--- src/rtl/psu_spi_pkg.sv ---
// -----------------------------------------------------------------------------
// psu_spi_pkg
//   Shared definitions for the PSU ADC serial transmit path.
//   - SPI_WIDTH_DEF / LEAD_ZEROS_DEF : default sample width and zero padding
//   - frame_bits()                   : total bits in one {zeros,vd,zeros,id} frame
//   - adc_tx_state_t                 : transmitter FSM states
// -----------------------------------------------------------------------------
package psu_spi_pkg;

    localparam int unsigned SPI_WIDTH_DEF  = 12;
    localparam int unsigned LEAD_ZEROS_DEF = 4;

    typedef enum logic [1:0] {
        IDLE  = 2'd0,
        SHIFT = 2'd1,
        HOLD  = 2'd2
    } adc_tx_state_t;

    // Two padded samples (voltage then current) per frame.
    function automatic int unsigned frame_bits(input int unsigned spi_width,
                                               input int unsigned lead_zeros);
        return 2 * (lead_zeros + spi_width);
    endfunction

endpackage

--- src/rtl/adc_spi_tx_edge_sync.sv ---
// -----------------------------------------------------------------------------
// edge_sync
//   Brings an asynchronous input into the clk domain through STAGES flops,
//   then compares against one more register to produce single-cycle edge
//   pulses.
//   Ports:
//     clk_i    system clock
//     n_rst_i  asynchronous active-low reset (all flops load RST_VAL)
//     async_i  asynchronous input
//     level_o  synchronized level
//     rise_o   one-clk pulse on a synchronized 0->1 transition
//     fall_o   one-clk pulse on a synchronized 1->0 transition
// -----------------------------------------------------------------------------
module edge_sync #(
    parameter int unsigned STAGES  = 2,
    parameter logic        RST_VAL = 1'b0
) (
    input  logic clk_i,
    input  logic n_rst_i,
    input  logic async_i,
    output logic level_o,
    output logic rise_o,
    output logic fall_o
);

    logic [STAGES-1:0] sync_q;
    logic              prev_q;

    always_ff @(posedge clk_i or negedge n_rst_i) begin
        if (!n_rst_i) begin
            sync_q <= {STAGES{RST_VAL}};
            prev_q <= RST_VAL;
        end else begin
            sync_q[0] <= async_i;
            for (int unsigned i = 1; i < STAGES; i++) begin
                sync_q[i] <= sync_q[i-1];
            end
            prev_q <= sync_q[STAGES-1];
        end
    end

    assign level_o = sync_q[STAGES-1];
    assign rise_o  =  sync_q[STAGES-1] & ~prev_q;
    assign fall_o  = ~sync_q[STAGES-1] &  prev_q;

endmodule

--- src/rtl/adc_spi_tx.sv ---
// -----------------------------------------------------------------------------
// adc_spi_tx
//   SPI slave transmitter for a voltage/current ADC sample pair. On a cs
//   falling edge the frame {LEAD_ZEROS x 0, vd, LEAD_ZEROS x 0, id} is captured
//   and shifted out MSB first, one bit per sck falling edge. cs and sck are
//   asynchronous and are oversampled by clk.
//
//   Ports:
//     clk          system clock (only clock)
//     n_rst        asynchronous active-low reset
//     test_mode    (ADC_TX_TESTPAT_EN only) send frame counter / ~counter
//     cs           frame select, active-low, async
//     sck          serial clock, async
//     vd_in        voltage sample, captured at frame start
//     id_in        current sample, captured at frame start
//     dout         serial data (0 outside of SHIFT)
//     busy         high in SHIFT and HOLD
//     frame_done   one-clk pulse when the last bit has been clocked out
//     frame_abort  one-clk pulse when cs rises during SHIFT
//
//   Optional feature macro: ADC_TX_TESTPAT_EN
//     Adds test_mode and a SPI_WIDTH frame counter that increments on each
//     frame_done; with test_mode=1 the frame carries counter / ~counter.
// -----------------------------------------------------------------------------
module adc_spi_tx
    import psu_spi_pkg::*;
#(
    parameter int unsigned SPI_WIDTH   = SPI_WIDTH_DEF,
    parameter int unsigned LEAD_ZEROS  = LEAD_ZEROS_DEF,
    parameter int unsigned SYNC_STAGES = 2
) (
    input  logic                 clk,
    input  logic                 n_rst,
`ifdef ADC_TX_TESTPAT_EN
    input  logic                 test_mode,
`endif
    input  logic                 cs,
    input  logic                 sck,
    input  logic [SPI_WIDTH-1:0] vd_in,
    input  logic [SPI_WIDTH-1:0] id_in,
    output logic                 dout,
    output logic                 busy,
    output logic                 frame_done,
    output logic                 frame_abort
);

    localparam int unsigned       FRAME_BITS = frame_bits(SPI_WIDTH, LEAD_ZEROS);
    localparam int unsigned       CNT_W      = $clog2(FRAME_BITS);
    localparam logic [CNT_W-1:0]  LAST_BIT   = CNT_W'(FRAME_BITS - 1);
    localparam int unsigned       SETTLE_W   = $clog2(SYNC_STAGES + 1);
    localparam logic [SETTLE_W-1:0] SETTLE_MAX = SETTLE_W'(SYNC_STAGES);

    // ------------------------------------------------------------------
    // Input synchronizers: cs idles high, sck idles low.
    // ------------------------------------------------------------------
    logic cs_level, cs_rise, cs_fall;
    logic sck_level, sck_rise, sck_fall;
    logic sync_unused;

    edge_sync #(
        .STAGES  (SYNC_STAGES),
        .RST_VAL (1'b1)
    ) u_cs_sync (
        .clk_i   (clk),
        .n_rst_i (n_rst),
        .async_i (cs),
        .level_o (cs_level),
        .rise_o  (cs_rise),
        .fall_o  (cs_fall)
    );

    edge_sync #(
        .STAGES  (SYNC_STAGES),
        .RST_VAL (1'b0)
    ) u_sck_sync (
        .clk_i   (clk),
        .n_rst_i (n_rst),
        .async_i (sck),
        .level_o (sck_level),
        .rise_o  (sck_rise),
        .fall_o  (sck_fall)
    );

    // Only the sck falling edge drives the shifter.
    assign sync_unused = sck_rise ^ sck_level;

    // ------------------------------------------------------------------
    // Start qualification. The cs synchronizer resets to 1, so a cs that is
    // already low when reset releases would look like a falling edge once
    // the real level reaches the end of the chain. Frames are only accepted
    // after cs has been observed high with a fully refilled synchronizer.
    // ------------------------------------------------------------------
    logic [SETTLE_W-1:0] settle_q, settle_d;
    logic                armed_q,  armed_d;
    logic                settled;

    assign settled  = (settle_q == SETTLE_MAX);
    assign settle_d = settled ? settle_q : settle_q + SETTLE_W'(1);
    assign armed_d  = armed_q | (settled & cs_level);

    always_ff @(posedge clk or negedge n_rst) begin
        if (!n_rst) begin
            settle_q <= '0;
            armed_q  <= 1'b0;
        end else begin
            settle_q <= settle_d;
            armed_q  <= armed_d;
        end
    end

    // ------------------------------------------------------------------
    // Sample source selection
    // ------------------------------------------------------------------
    logic [SPI_WIDTH-1:0] vd_src, id_src;

`ifdef ADC_TX_TESTPAT_EN
    logic [SPI_WIDTH-1:0] pat_cnt_q, pat_cnt_d;

    assign vd_src = test_mode ? pat_cnt_q  : vd_in;
    assign id_src = test_mode ? ~pat_cnt_q : id_in;
`else
    assign vd_src = vd_in;
    assign id_src = id_in;
`endif

    logic [FRAME_BITS-1:0] frame_word;
    assign frame_word = {{LEAD_ZEROS{1'b0}}, vd_src, {LEAD_ZEROS{1'b0}}, id_src};

    // ------------------------------------------------------------------
    // Transmit FSM
    // ------------------------------------------------------------------
    adc_tx_state_t         state_q, state_d;
    logic [FRAME_BITS-1:0] shift_q, shift_d;
    logic [CNT_W-1:0]      cnt_q,   cnt_d;
    logic                  done_q,  done_d;
    logic                  abort_q, abort_d;

    always_comb begin
        state_d = state_q;
        shift_d = shift_q;
        cnt_d   = cnt_q;
        done_d  = 1'b0;
        abort_d = 1'b0;

        unique case (state_q)
            IDLE: begin
                if (cs_fall && armed_q) begin
                    state_d = SHIFT;
                    shift_d = frame_word;
                    cnt_d   = '0;
                end
            end
            SHIFT: begin
                // cs wins over a coincident sck edge: the frame is abandoned
                // without taking the shift.
                if (cs_rise) begin
                    state_d = IDLE;
                    abort_d = 1'b1;
                    shift_d = '0;
                end else if (sck_fall) begin
                    shift_d = {shift_q[FRAME_BITS-2:0], 1'b0};
                    if (cnt_q == LAST_BIT) begin
                        state_d = HOLD;
                        done_d  = 1'b1;
                    end else begin
                        cnt_d = cnt_q + CNT_W'(1);
                    end
                end
            end
            HOLD: begin
                if (cs_rise) begin
                    state_d = IDLE;
                end
            end
            default: begin
                state_d = IDLE;
            end
        endcase
    end

    always_ff @(posedge clk or negedge n_rst) begin
        if (!n_rst) begin
            state_q <= IDLE;
            shift_q <= '0;
            cnt_q   <= '0;
            done_q  <= 1'b0;
            abort_q <= 1'b0;
        end else begin
            state_q <= state_d;
            shift_q <= shift_d;
            cnt_q   <= cnt_d;
            done_q  <= done_d;
            abort_q <= abort_d;
        end
    end

`ifdef ADC_TX_TESTPAT_EN
    assign pat_cnt_d = done_d ? pat_cnt_q + SPI_WIDTH'(1) : pat_cnt_q;

    always_ff @(posedge clk or negedge n_rst) begin
        if (!n_rst) begin
            pat_cnt_q <= '0;
        end else begin
            pat_cnt_q <= pat_cnt_d;
        end
    end
`endif

    // ------------------------------------------------------------------
    // Outputs
    // ------------------------------------------------------------------
    assign dout        = (state_q == SHIFT) & shift_q[FRAME_BITS-1];
    assign busy        = (state_q != IDLE);
    assign frame_done  = done_q;
    assign frame_abort = abort_q;

endmodule

--- config.mk ---
export PLATFORM = ihp-sg13g2
export DESIGN_NAME = adc_spi_tx
export DESIGN_NICKNAME = d
export VERILOG_FILES = /design/src/rtl/psu_spi_pkg.sv /design/src/rtl/adc_spi_tx_edge_sync.sv /design/src/rtl/adc_spi_tx.sv
export SDC_FILE = /design/constraint.sdc
export NUM_CORES = 1
export LEC_CHECK = 0
export BUFFER_PORTS_ARGS = -buffer_cell sg13g2_buf_4
export CAP_MARGIN = 40
export CORE_MARGIN = 17
export CORE_UTILIZATION = 55
export DETAILED_ROUTE_END_ITERATION = 12
export PLACE_DENSITY = 0.85
export SLEW_MARGIN = 20
export SYNTH_ARGS = -nofsm -noshare
export SYNTH_HDL_FRONTEND = slang
export SYNTH_SLANG_ARGS = --single-unit
--- constraint.sdc ---
create_clock -name clk -period 2.2 [get_ports clk]
set_input_delay 0.33 -clock clk [delete_from_list [all_inputs] [get_ports clk]]
set_output_delay 0.33 -clock clk [all_outputs]
set_load 0.02 [all_outputs]
==> flow_summary.ini, run 1 <==
[synthesis]
netlist-cell-type-count = 27
synth_sequential_area_ratio_pct = 57.1
largest_cells_by_area_after_synthesis = sg13g2_dfrbpq_1, sg13g2_mux2_1, sg13g2_o21ai_1, sg13g2_nand2_1, sg13g2_inv_1
synth_cells = 221
synth_seq_cells = 50
synth_area_leader_cell = sg13g2_dfrbpq_1
syn_nets = 249
synthesis.area_per_instance_um2 = 19.4
synth.top_cell.area_share_pct = 57.1
synth_warnings = 1
mappedNetlistArea_um2 = 4290

[timing]
clock_skew_ps = 5.37
fin_setup_tns_ps = 0
fin_hold_ws_ps = 187
layout_min_cycle_time_ps = 1260
slew_viol_final = 0
finalHoldViolCount = 0
worst_slew_pin_slew_ps = 325
finalWorstSetupSlack_ps = 936
post-route-period-util_pct = 57.4
number_of_max_fanout_violations_in_the_final_report = 0
grt_setup_unrepaired = no
max_freq_mhz = 791
setup_viol = 0
slew_headroom_pct = 87.0

[place]
place.port_buffers = 31
pre_cts_slack_ps = 940
dpl.hpwl_mm = 4.41
numPlacedInstances = 262
globalplace.congestion = 0.490
postPlaceCellArea_um2 = 4680

[power]
total_power_mw = 2.82
power-per-cell-area_nw_per_um2 = 581
worst_ir_drop_vdd_mv = 4.07
leakagePower_nw = 186

[floorplan]
floorplan.initialDensity_pct = 58.7
taps = 0
floorplan.die.width_um = 122
core_region_area_um2 = 7300
design.die.area_um2 = 15000
core.rowCount = 22
die_height_um = 122
ios = 32

[job]
timing.max_cap.violations = 0

[clock_tree]
cts-buffers-inserted = 9
post-cts-setup-buffers = 0
clk_sinks = 50
cts_hold_buffers = 0
clk-insertion-delay-late_ps = 230
clockBufferDepth = 2
post_cts_resize_count = 0
clockRootBuffer = sg13g2_buf_4
htree_levels = 3
cts.reportedPaths.clkPinSlew_ps = 50
tritoncts = done

[critical_path]
critical_path_required_ps = 2320
setup.worst_path.end_class = flop
path_common_cell = sg13g2_buf_1
timing.critical_path.buf_inv = 3
cpLargestDelayFamily = buffers and inverters
cp_slowest_cell = sg13g2_dfrbpq_1
critical_path_cell_sequence = nand2b_2 -> buf_1 -> buf_1 -> buf_1 -> nand2_1 -> o21ai_1 -> mux2_1
cpPeakStageDelay_ps = 240
worstPathArrival_ps = 1380
startpoint_type = flop
path_max_fanout = 7
critPathKind = flop to flop

[grt]
grt_first_pass_wirelength_mm = 9.67
globalRouteTotalUtil_pct = 5.91
antenna_found_initial = 0
grt_start_max_net_pins = 9
number_of_global_route_vias_before_repair = 1693
grt_remaining_overflow = 0

[drt]
detailroute.wirelength.metal4_um = 60
remaining_drc_errors = 0
vias = 1540
drt.antenna.violating_nets = 0
metal2Wirelength_mm = 3.00
drt-initial-drc-count = 123
final_wl_mm = 5.71
avgRoutedWirePerCell_um = 20.6
detailedRoute.firstPassIterationCount = 4
vias_per_cell = 5.56
topRoutingLayerUsed = Metal4
wl_metal3_mm = 2.65

[cells_and_area]
num-nets-final = 301
n_antenna_cell = 0
layoutNonFillerInstCount = 277
post-route-util_pct = 66.3
layout-drive-gt1-share_pct = 15.9
design_area_um2 = 4840
area_growth_pct = 12.9

[hold_path]
hold_path.class = primary input to flop

[run_status]
run_status = finished clean
cells in the final DEF, fill, tap and decap left out, drive strengths merged, types with 3 or more instances in the layout:
master | synthesis | layout
nand3 | 3 | 3
dfrbpq | 50 | 50
a21o | 3 | 3
o21ai | 31 | 31
nand2b | 5 | 5
nor2b | 3 | 3
nand2 | 25 | 25
nor2 | 5 | 5
buf | 10 | 60
and2 | 12 | 12
a21oi | 6 | 6
inv | 29 | 35
mux2 | 32 | 32
power breakdown:
part | total, mW | internal [mW] | switching, mW
Combinational | 0.756 | 0.409 | 0.347
Clock | 0.348 | 0.159 | 0.189
Sequential | 1.71 | 1.62 | 0.0938
Total | 2.82 | 2.19 | 0.630
registers in the layout, summed over array words and instances (netlist names), 2 cells and up:
signal / count
shift_q: 32
state_q: 2
u_sck_sync.sync_q: 2
u_cs_sync.sync_q: 2
cnt_q: 5
settle_q: 2
synthesized netlist by cell type:
library cell / number
sg13g2_nand4_1: 1
sg13g2_nor2_1: 4
sg13g2_nor3_1: 1
sg13g2_xor2_1: 1
sg13g2_inv_1: 29
sg13g2_dfrbpq_1: 50
sg13g2_a21o_1: 3
sg13g2_nand2_2: 1
sg13g2_nor2_2: 1
sg13g2_a22oi_1: 1
sg13g2_nor2b_2: 1
sg13g2_nand2b_2: 1
sg13g2_buf_2: 1
sg13g2_nand3_1: 3
sg13g2_mux2_1: 32
sg13g2_nor2b_1: 2
sg13g2_and3_1: 1
sg13g2_nand3b_1: 1
sg13g2_a21oi_1: 6
sg13g2_buf_8: 1
sg13g2_or2_1: 1
sg13g2_buf_1: 5
sg13g2_o21ai_1: 31
sg13g2_nand2b_1: 4
sg13g2_buf_16: 3
sg13g2_and2_1: 12
sg13g2_nand2_1: 24
cell families after synthesis:
kind of cell	count (synthesis)	share of synthesized area (%)
simple gates	58	11.6
flops	50	57.1
compound gates	41	8.97
buf+inv	39	8.46
mux	32	13.5
xor+xnor	1	0.338
final cells by class:
| class | instances | area (um2) |
|---|---|---|
| Multi-Input combinational cell | 132 | 1480 |
| Sequential cell | 50 | 2450 |
| Clock buffer | 9 | 131 |
| Inverter | 29 | 158 |
| Fill cell | 346 | 2460 |
| Clock inverter | 6 | 32.7 |
| Timing Repair Buffer | 51 | 595 |
path summary, 6_finish.rpt:
| check | from | to | slack (ps) | cells past startpoint |
|---|---|---|---|---|
| setup / recovery | state_q[1] | shift_q[24] | 940 | 7 |
| hold / removal | sck | u_sck_sync.sync_q[0] | 190 | 1 |
| setup reg to reg | state_q[1] | shift_q[24] | 940 | 7 |
| hold reg to reg | u_sck_sync.sync_q[0] | u_sck_sync.sync_q[1] | 200 | 0 |
| max in group asynchronous | n_rst | cnt_q[1] | 1400 | 3 |
| min in group asynchronous | n_rst | shift_q[22] | 300 | 1 |
metal layers:
layer	global-route usage [%]	vias to the layer above
Metal5	0	-
Metal1	-	867
Metal4	0	0
Metal3	10.0	15
Metal2	14.1	658
No activity file was read; power rests on OpenSTA's default activity.
==> inputs of run 2 (changes only) <==
ABC_AREA = 1   (was default)
clock period = 1.18 ns   (was 2.2 ns; I/O delays follow)
==> run 2 against run 1 <==
Against the previous run:
- clock skew up 2.7 ps
- final cell count up 7.9%
- global-route usage up 0.71 points
- critical endpoint is now shift_q[22]
- largest power group unchanged
==> flow_summary.ini, run 2 <==
[timing]
fin_hold_ws_ps = 33.5
number_of_max_fanout_violations_in_the_final_report = 0
worst_slew_pin_slew_ps = 230
slew_headroom_pct = 90.8
clock_skew_ps = 8.08
finalWorstSetupSlack_ps = 62.2
max_freq_mhz = 895
post-route-period-util_pct = 94.7
setup_viol = 0
finalHoldViolCount = 0
slew_viol_final = 0
layout_min_cycle_time_ps = 1120

[grt]
number_of_global_route_vias_before_repair = 1779
globalRouteTotalUtil_pct = 6.62
grt_first_pass_wirelength_mm = 10.6
grt_remaining_overflow = 0
antenna_found_initial = 0
grt_start_max_net_pins = 9

[synthesis]
synth_area_leader_cell = sg13g2_dfrbpq_1
ys.flop_type = sg13g2_dfrbpq_1
netlist-cell-type-count = 22
synthesis.area_per_instance_um2 = 17.8
synth_cells = 232
synth.top_cell.area_share_pct = 59.3
post-synth-top-count-cell = sg13g2_dfrbpq_1
synth_sequential_area_ratio_pct = 59.3
synth_seq_cells = 50
synthTopCellsByCount = sg13g2_dfrbpq_1, sg13g2_nor2_1, sg13g2_a21oi_1, sg13g2_a22oi_1, sg13g2_inv_1
synth_warnings = 1
largest_cells_by_area_after_synthesis = sg13g2_dfrbpq_1, sg13g2_nor2_1, sg13g2_a22oi_1, sg13g2_a21oi_1, sg13g2_buf_8
mappedNetlistArea_um2 = 4130
syn_nets = 260

[place]
globalplace.congestion = 0.495
numPlacedInstances = 279
pre_cts_slack_ps = 45.5
place.port_buffers = 31
dpl.hpwl_mm = 4.87

[power]
power.switching_fraction_pct = 25.4
power.internal_mw = 4.06
share_seq_of_total_power_pct = 60.0
power-per-cell-area_nw_per_um2 = 1120
total_power_mw = 5.45
p_comb_share_pct = 27.7
power_frac_clock_pct = 12.3
worst_ir_drop_vdd_mv = 7.67
leakagePower_nw = 173
p_switching_mw = 1.38

[clock_tree]
cts.reportedPaths.clkPinSlew_ps = 50
clk-insertion-delay-late_ps = 230
clockRootBuffer = sg13g2_buf_4
cts-buffers-inserted = 9
htree_levels = 3
clk_sinks = 50
clockBufferDepth = 2
tritoncts = done

[critical_path]
path_max_fanout = 8
critical_path_cell_sequence = inv_2 -> nor2_2 -> buf_2 -> nand2_2 -> nor2b_2 -> nor2_2 -> buf_8 -> buf_8 -> buf_2 -> nor2_1 -> a21oi_1
critical_path_required_ps = 1290
ff2ff_setup_slack_ps = 60
setup.worst_path.end_class = flop
cp_slowest_cell = sg13g2_dfrbpq_2
worstPathArrival_ps = 1230
crit-reg2reg-launch = state_q[0]
cpPeakStageDelay_ps = 200
timing.reg2reg.worst_path_depth = 11
worstReg2RegEnd = shift_q[22]
critPathKind = flop to flop
cpLargestDelayFamily = buffers and inverters
startpoint_type = flop
timing.critical_path.buf_inv = 5

[drt]
final_wl_mm = 6.48
metal2Wirelength_mm = 3.37
drt-initial-drc-count = 86
wl_metal3_mm = 2.95
remaining_drc_errors = 0
drt.antenna.violating_nets = 0
detailedRoute.firstPassIterationCount = 4
avgRoutedWirePerCell_um = 21.7
vias = 1762
detailroute.wirelength.metal4_um = 168
vias_per_cell = 5.89

[cells_and_area]
layoutNonFillerInstCount = 299
regMostFlops = shift_q
footprint_of_the_flip_flops_and_latches_um2 = 2450
layout-drive-gt1-share_pct = 22.7
n_antenna_cell = 0
multiInputGateArea_um2 = 1290
most-common-layout-cells = sg13g2_dfrbpq_1, sg13g2_buf_4, sg13g2_nor2_1
final_common_cell = sg13g2_dfrbpq_1
area_growth_pct = 18.0
largest_reg_flops = 32
fillerInstances = 349
num-nets-final = 323
reg.largest.list = shift_q (32), cnt_q (5)

[hold_path]
hold_path.class = primary input to flop
hp-start = sck
worst_hold_path.num_cells = 1
worstHoldEndpoint = u_sck_sync.sync_q[0]

[run_status]
run_status = finished clean

[floorplan]
floorplan.die.width_um = 121
die_height_um = 121
floorplan.initialDensity_pct = 57.8
ios = 32
core_region_area_um2 = 7150
core.rowCount = 22
taps = 0
design.die.area_um2 = 14600

[job]
timing.max_cap.violations = 0
==> run 2: cell count changes after synthesis, moves of 11 or more <==
cell            previous run  this run
sg13g2_a22oi_1             1        23
sg13g2_nand3_1             3        19
sg13g2_nor2_1              4        36
sg13g2_and2_1             12         1
sg13g2_mux2_1             32         0
sg13g2_a21oi_1             6        23
sg13g2_o21ai_1            31        12
==> run 2: cell families after synthesis <==
group                     share of synthesized area [%]
and+or+nand+nor                                    17.0
buffers and inverters                              9.58
DFF                                                59.3
AOI/OAI and AO/OA                                  13.7
xor gates and xnor gates                          0.351
==> run 2: worst max-delay path by stage <==
stage                         from           to  depth (start not counted)
2_1_floorplan           state_q[0]         dout                          6
3_3_place_gp   u_cs_sync.sync_q[1]  shift_q[24]                          8
3_5_place_dp   u_cs_sync.sync_q[1]  shift_q[24]                          8
4_1_cts        u_cs_sync.sync_q[1]  shift_q[24]                          8
5_1_grt                 state_q[0]  shift_q[19]                         11
6_report                state_q[0]  shift_q[22]                         11
==> run 2: metal layers <==
metal	global-route usage, %	vias up	share of wire (%)
Metal5	0	-	0
Metal3	10.2	34	45
Metal2	17.0	771	52
Metal4	0	0	2.6
Metal1	-	957	-
==> run 2: per-stage QoR <==
stage / utilization (%) / area (um2) / TNS [ps]
3_5_place_dp: 64.1 / 4580 / 0
2_1_floorplan: - / 4130 / 0
6_report: 68.2 / 4870 / 0
3_3_place_gp: 64.1 / 4580 / 0
5_1_grt: 68.2 / 4870 / -117
4_1_cts: 66.7 / 4760 / 0
==> run 2: power groups by stage <==
stage	clock [mW]	sequential, mW	combinational [mW]
2_1_floorplan	0	3.23	1.16
3_3_place_gp	0	3.28	1.25
3_5_place_dp	0	3.29	1.32
4_1_cts	0.686	3.26	1.34
5_1_grt	0.740	3.31	1.69
6_report	0.670	3.27	1.51
==> run 2: area by class of cell <==
| cell class | instances | area share, % |
|---|---|---|
| flip-flops and latches | 50 | 50.3 |
| multi-input cells | 145 | 26.5 |
| repair buffers | 66 | 17.0 |
| inverters | 23 | 2.76 |
| clock buffers | 9 | 2.68 |
| clock inverters | 6 | 0.670 |
==> run 2: what timing repair did <==
action	4_1_cts	5_1_grt
setup buffers	2	3
pin swaps	1	2
hold buffers	0	0
gates resized for setup	2	15
endpoints found under the setup margin	1	22
==> inputs of run 3 (changes only) <==
ABC_AREA = default   (was 1)
==> run 3 against run 2 <==
Against the previous run:
- sequential share of layout area shrank 0.76 points
- first-iteration DRC count shrank 10%
- critical path depth shrank 6
- utilization shrank 0.57 points
- routed wire length shrank 5.8%
- register-to-register slack gained 40 ps
- critical endpoint is now shift_q[27]
- highest routed layer unchanged
==> flow_summary.ini, run 3 (same netlist as run 1, synthesis figures left out) <==
[grt]
grt_remaining_overflow = 0
antenna_found_initial = 0
groute.layer.metal3.usage_pct = 9.85
number_of_global_route_vias_before_repair = 1751
grt.metal2_usage_pct = 16.0
grt_start_max_net_pins = 9
globalRoute.busiestLayer = Metal2
grtUsagemetal4_pct = 0
globalRouteTotalUtil_pct = 6.28
grt_first_pass_wirelength_mm = 10.2

[critical_path]
cpLargestDelayFamily = simple AND/OR/NAND/NOR gates
setup.worst_path.end_class = flop
worstPathArrival_ps = 1190
critPathKind = flop to flop
cp_slowest_cell = sg13g2_dfrbpq_1
critical_path_cell_sequence = nor2b_2 -> nand2_2 -> buf_1 -> o21ai_1 -> mux2_1
startpoint_type = flop
timing.critical_path.buf_inv = 1
crit-reg2reg-launch = state_q[0]
path_max_fanout = 8
critical_path_required_ps = 1290
cpPeakStageDelay_ps = 220
start_point_of_the_critical_path = state_q[0]

[place]
dpl.hpwl_mm = 4.79
place.port_buffers = 31
globalplace.congestion = 0.481
pre_cts_slack_ps = 21.4

[timing]
worst_slew_pin_slew_ps = 217
clock_skew_ps = 3.70
slew_headroom_pct = 91.3
layout_min_cycle_time_ps = 1080
setup_viol = 0
grt_setup_unrepaired = no
post-route-period-util_pct = 91.7
fin_setup_tns_ps = 0
slew_viol_final = 0
max_freq_mhz = 924
finalHoldViolCount = 0
number_of_max_fanout_violations_in_the_final_report = 0
finalWorstSetupSlack_ps = 97.5

[cells_and_area]
most-common-layout-cells = sg13g2_dfrbpq_1, sg13g2_buf_4, sg13g2_inv_1
n_antenna_cell = 0
area_growth_pct = 15.2
multiInputGateArea_um2 = 1480
largest_reg_flops = 32
final_common_cell = sg13g2_dfrbpq_1
footprint_of_the_flip_flops_and_latches_um2 = 2450
regMostFlops = shift_q
fillerInstances = 340
reg.largest.list = shift_q (32), cnt_q (5)
num-nets-final = 307
layout-drive-gt1-share_pct = 19.8

[drt]
vias = 1598
drt-initial-drc-count = 77
remaining_drc_errors = 0
final_wl_mm = 6.10
wl_metal3_mm = 2.68
avgRoutedWirePerCell_um = 21.6
drt.antenna.violating_nets = 0
metal2Wirelength_mm = 3.32
vias_per_cell = 5.65
detailroute.wirelength.metal4_um = 100
detailedRoute.firstPassIterationCount = 4

[power]
power.switching_fraction_pct = 22.7
p_switching_mw = 1.22
power_frac_clock_pct = 12.0
worst_ir_drop_vdd_mv = 15.7
power-per-cell-area_nw_per_um2 = 1090
share_seq_of_total_power_pct = 59.5
power.internal_mw = 4.16
total_power_mw = 5.39
p_comb_share_pct = 28.6
leakagePower_nw = 181

[hold_path]
hp-start = sck
hold_path.class = primary input to flop

[clock_tree]
htree_levels = 3
clk-insertion-delay-late_ps = 230
clockBufferDepth = 2
cts_hold_buffers = 0
tritoncts = done
cts-buffers-inserted = 9
clockRootBuffer = sg13g2_buf_4
cts.reportedPaths.clkPinSlew_ps = 40
clk_sinks = 50

[floorplan]
taps = 0
floorplan.die.width_um = 122
die_height_um = 122
floorplan.initialDensity_pct = 58.7
core_region_area_um2 = 7300
ios = 32
design.die.area_um2 = 15000
core.rowCount = 22

[run_status]
run_status = finished clean

[job]
timing.max_cap.violations = 0
run 3: final cells by class:
type	count	area share [%]
clock buffer	9	2.64
clock inverter	6	0.661
inverter	29	3.20
multi-input combinational	132	29.9
sequential	50	49.6
timing repair buffer	57	14.0
run 3: power by group through the flow:
| stage | combinational (mW) | sequential (mW) | clock, mW |
|---|---|---|---|
| 6_report | 1.54 | 3.20 | 0.645 |
| 5_1_grt | 1.70 | 3.25 | 0.719 |
| 4_1_cts | 1.52 | 3.21 | 0.663 |
| 3_5_place_dp | 1.53 | 3.23 | 0 |
| 3_3_place_gp | 1.45 | 3.22 | 0 |
| 2_1_floorplan | 1.34 | 3.17 | 0 |
run 3: worst paths after layout:
check	to	slack, ps	cells past startpoint
max	shift_q[27]	100	5
min	u_sck_sync.sync_q[0]	40	1
max reg2reg	shift_q[27]	100	5
min reg2reg	u_cs_sync.sync_q[1]	190	0
max in group asynchronous	u_sck_sync.sync_q[1]	610	3
min in group asynchronous	shift_q[23]	170	1
run 3: worst register-to-register path: stages (launching register included):
cell	delay (ps)
sg13g2_dfrbpq_1	220
sg13g2_nor2b_2	200
sg13g2_nand2_2	130
sg13g2_buf_1	170
sg13g2_o21ai_1	120
sg13g2_mux2_1	120
run 3: what timing repair did:
item / 4_1_cts / 5_1_grt
setup buffers: 0 / 3
gates resized for setup: 0 / 4
endpoints found under the setup margin: 0 / 31
run 3: layer usage:
metal / part of all wire [%] / vias up
Metal2: 54 / 694
Metal4: 1.6 / 0
Metal5: 0 / -
Metal3: 44 / 23
Metal1: - / 881
run 3: metrics by stage:
step           hold slack [ps]  instance area [um2]  utilization (%)  cells
2_1_floorplan              184                 4290                -    221
3_3_place_gp               185                 4750             65.1    266
3_5_place_dp               184                 4750             65.1    266
4_1_cts                   25.5                 4920             67.3    281
5_1_grt                   7.63                 4940             67.6    283
6_report                  36.3                 4940             67.6    283
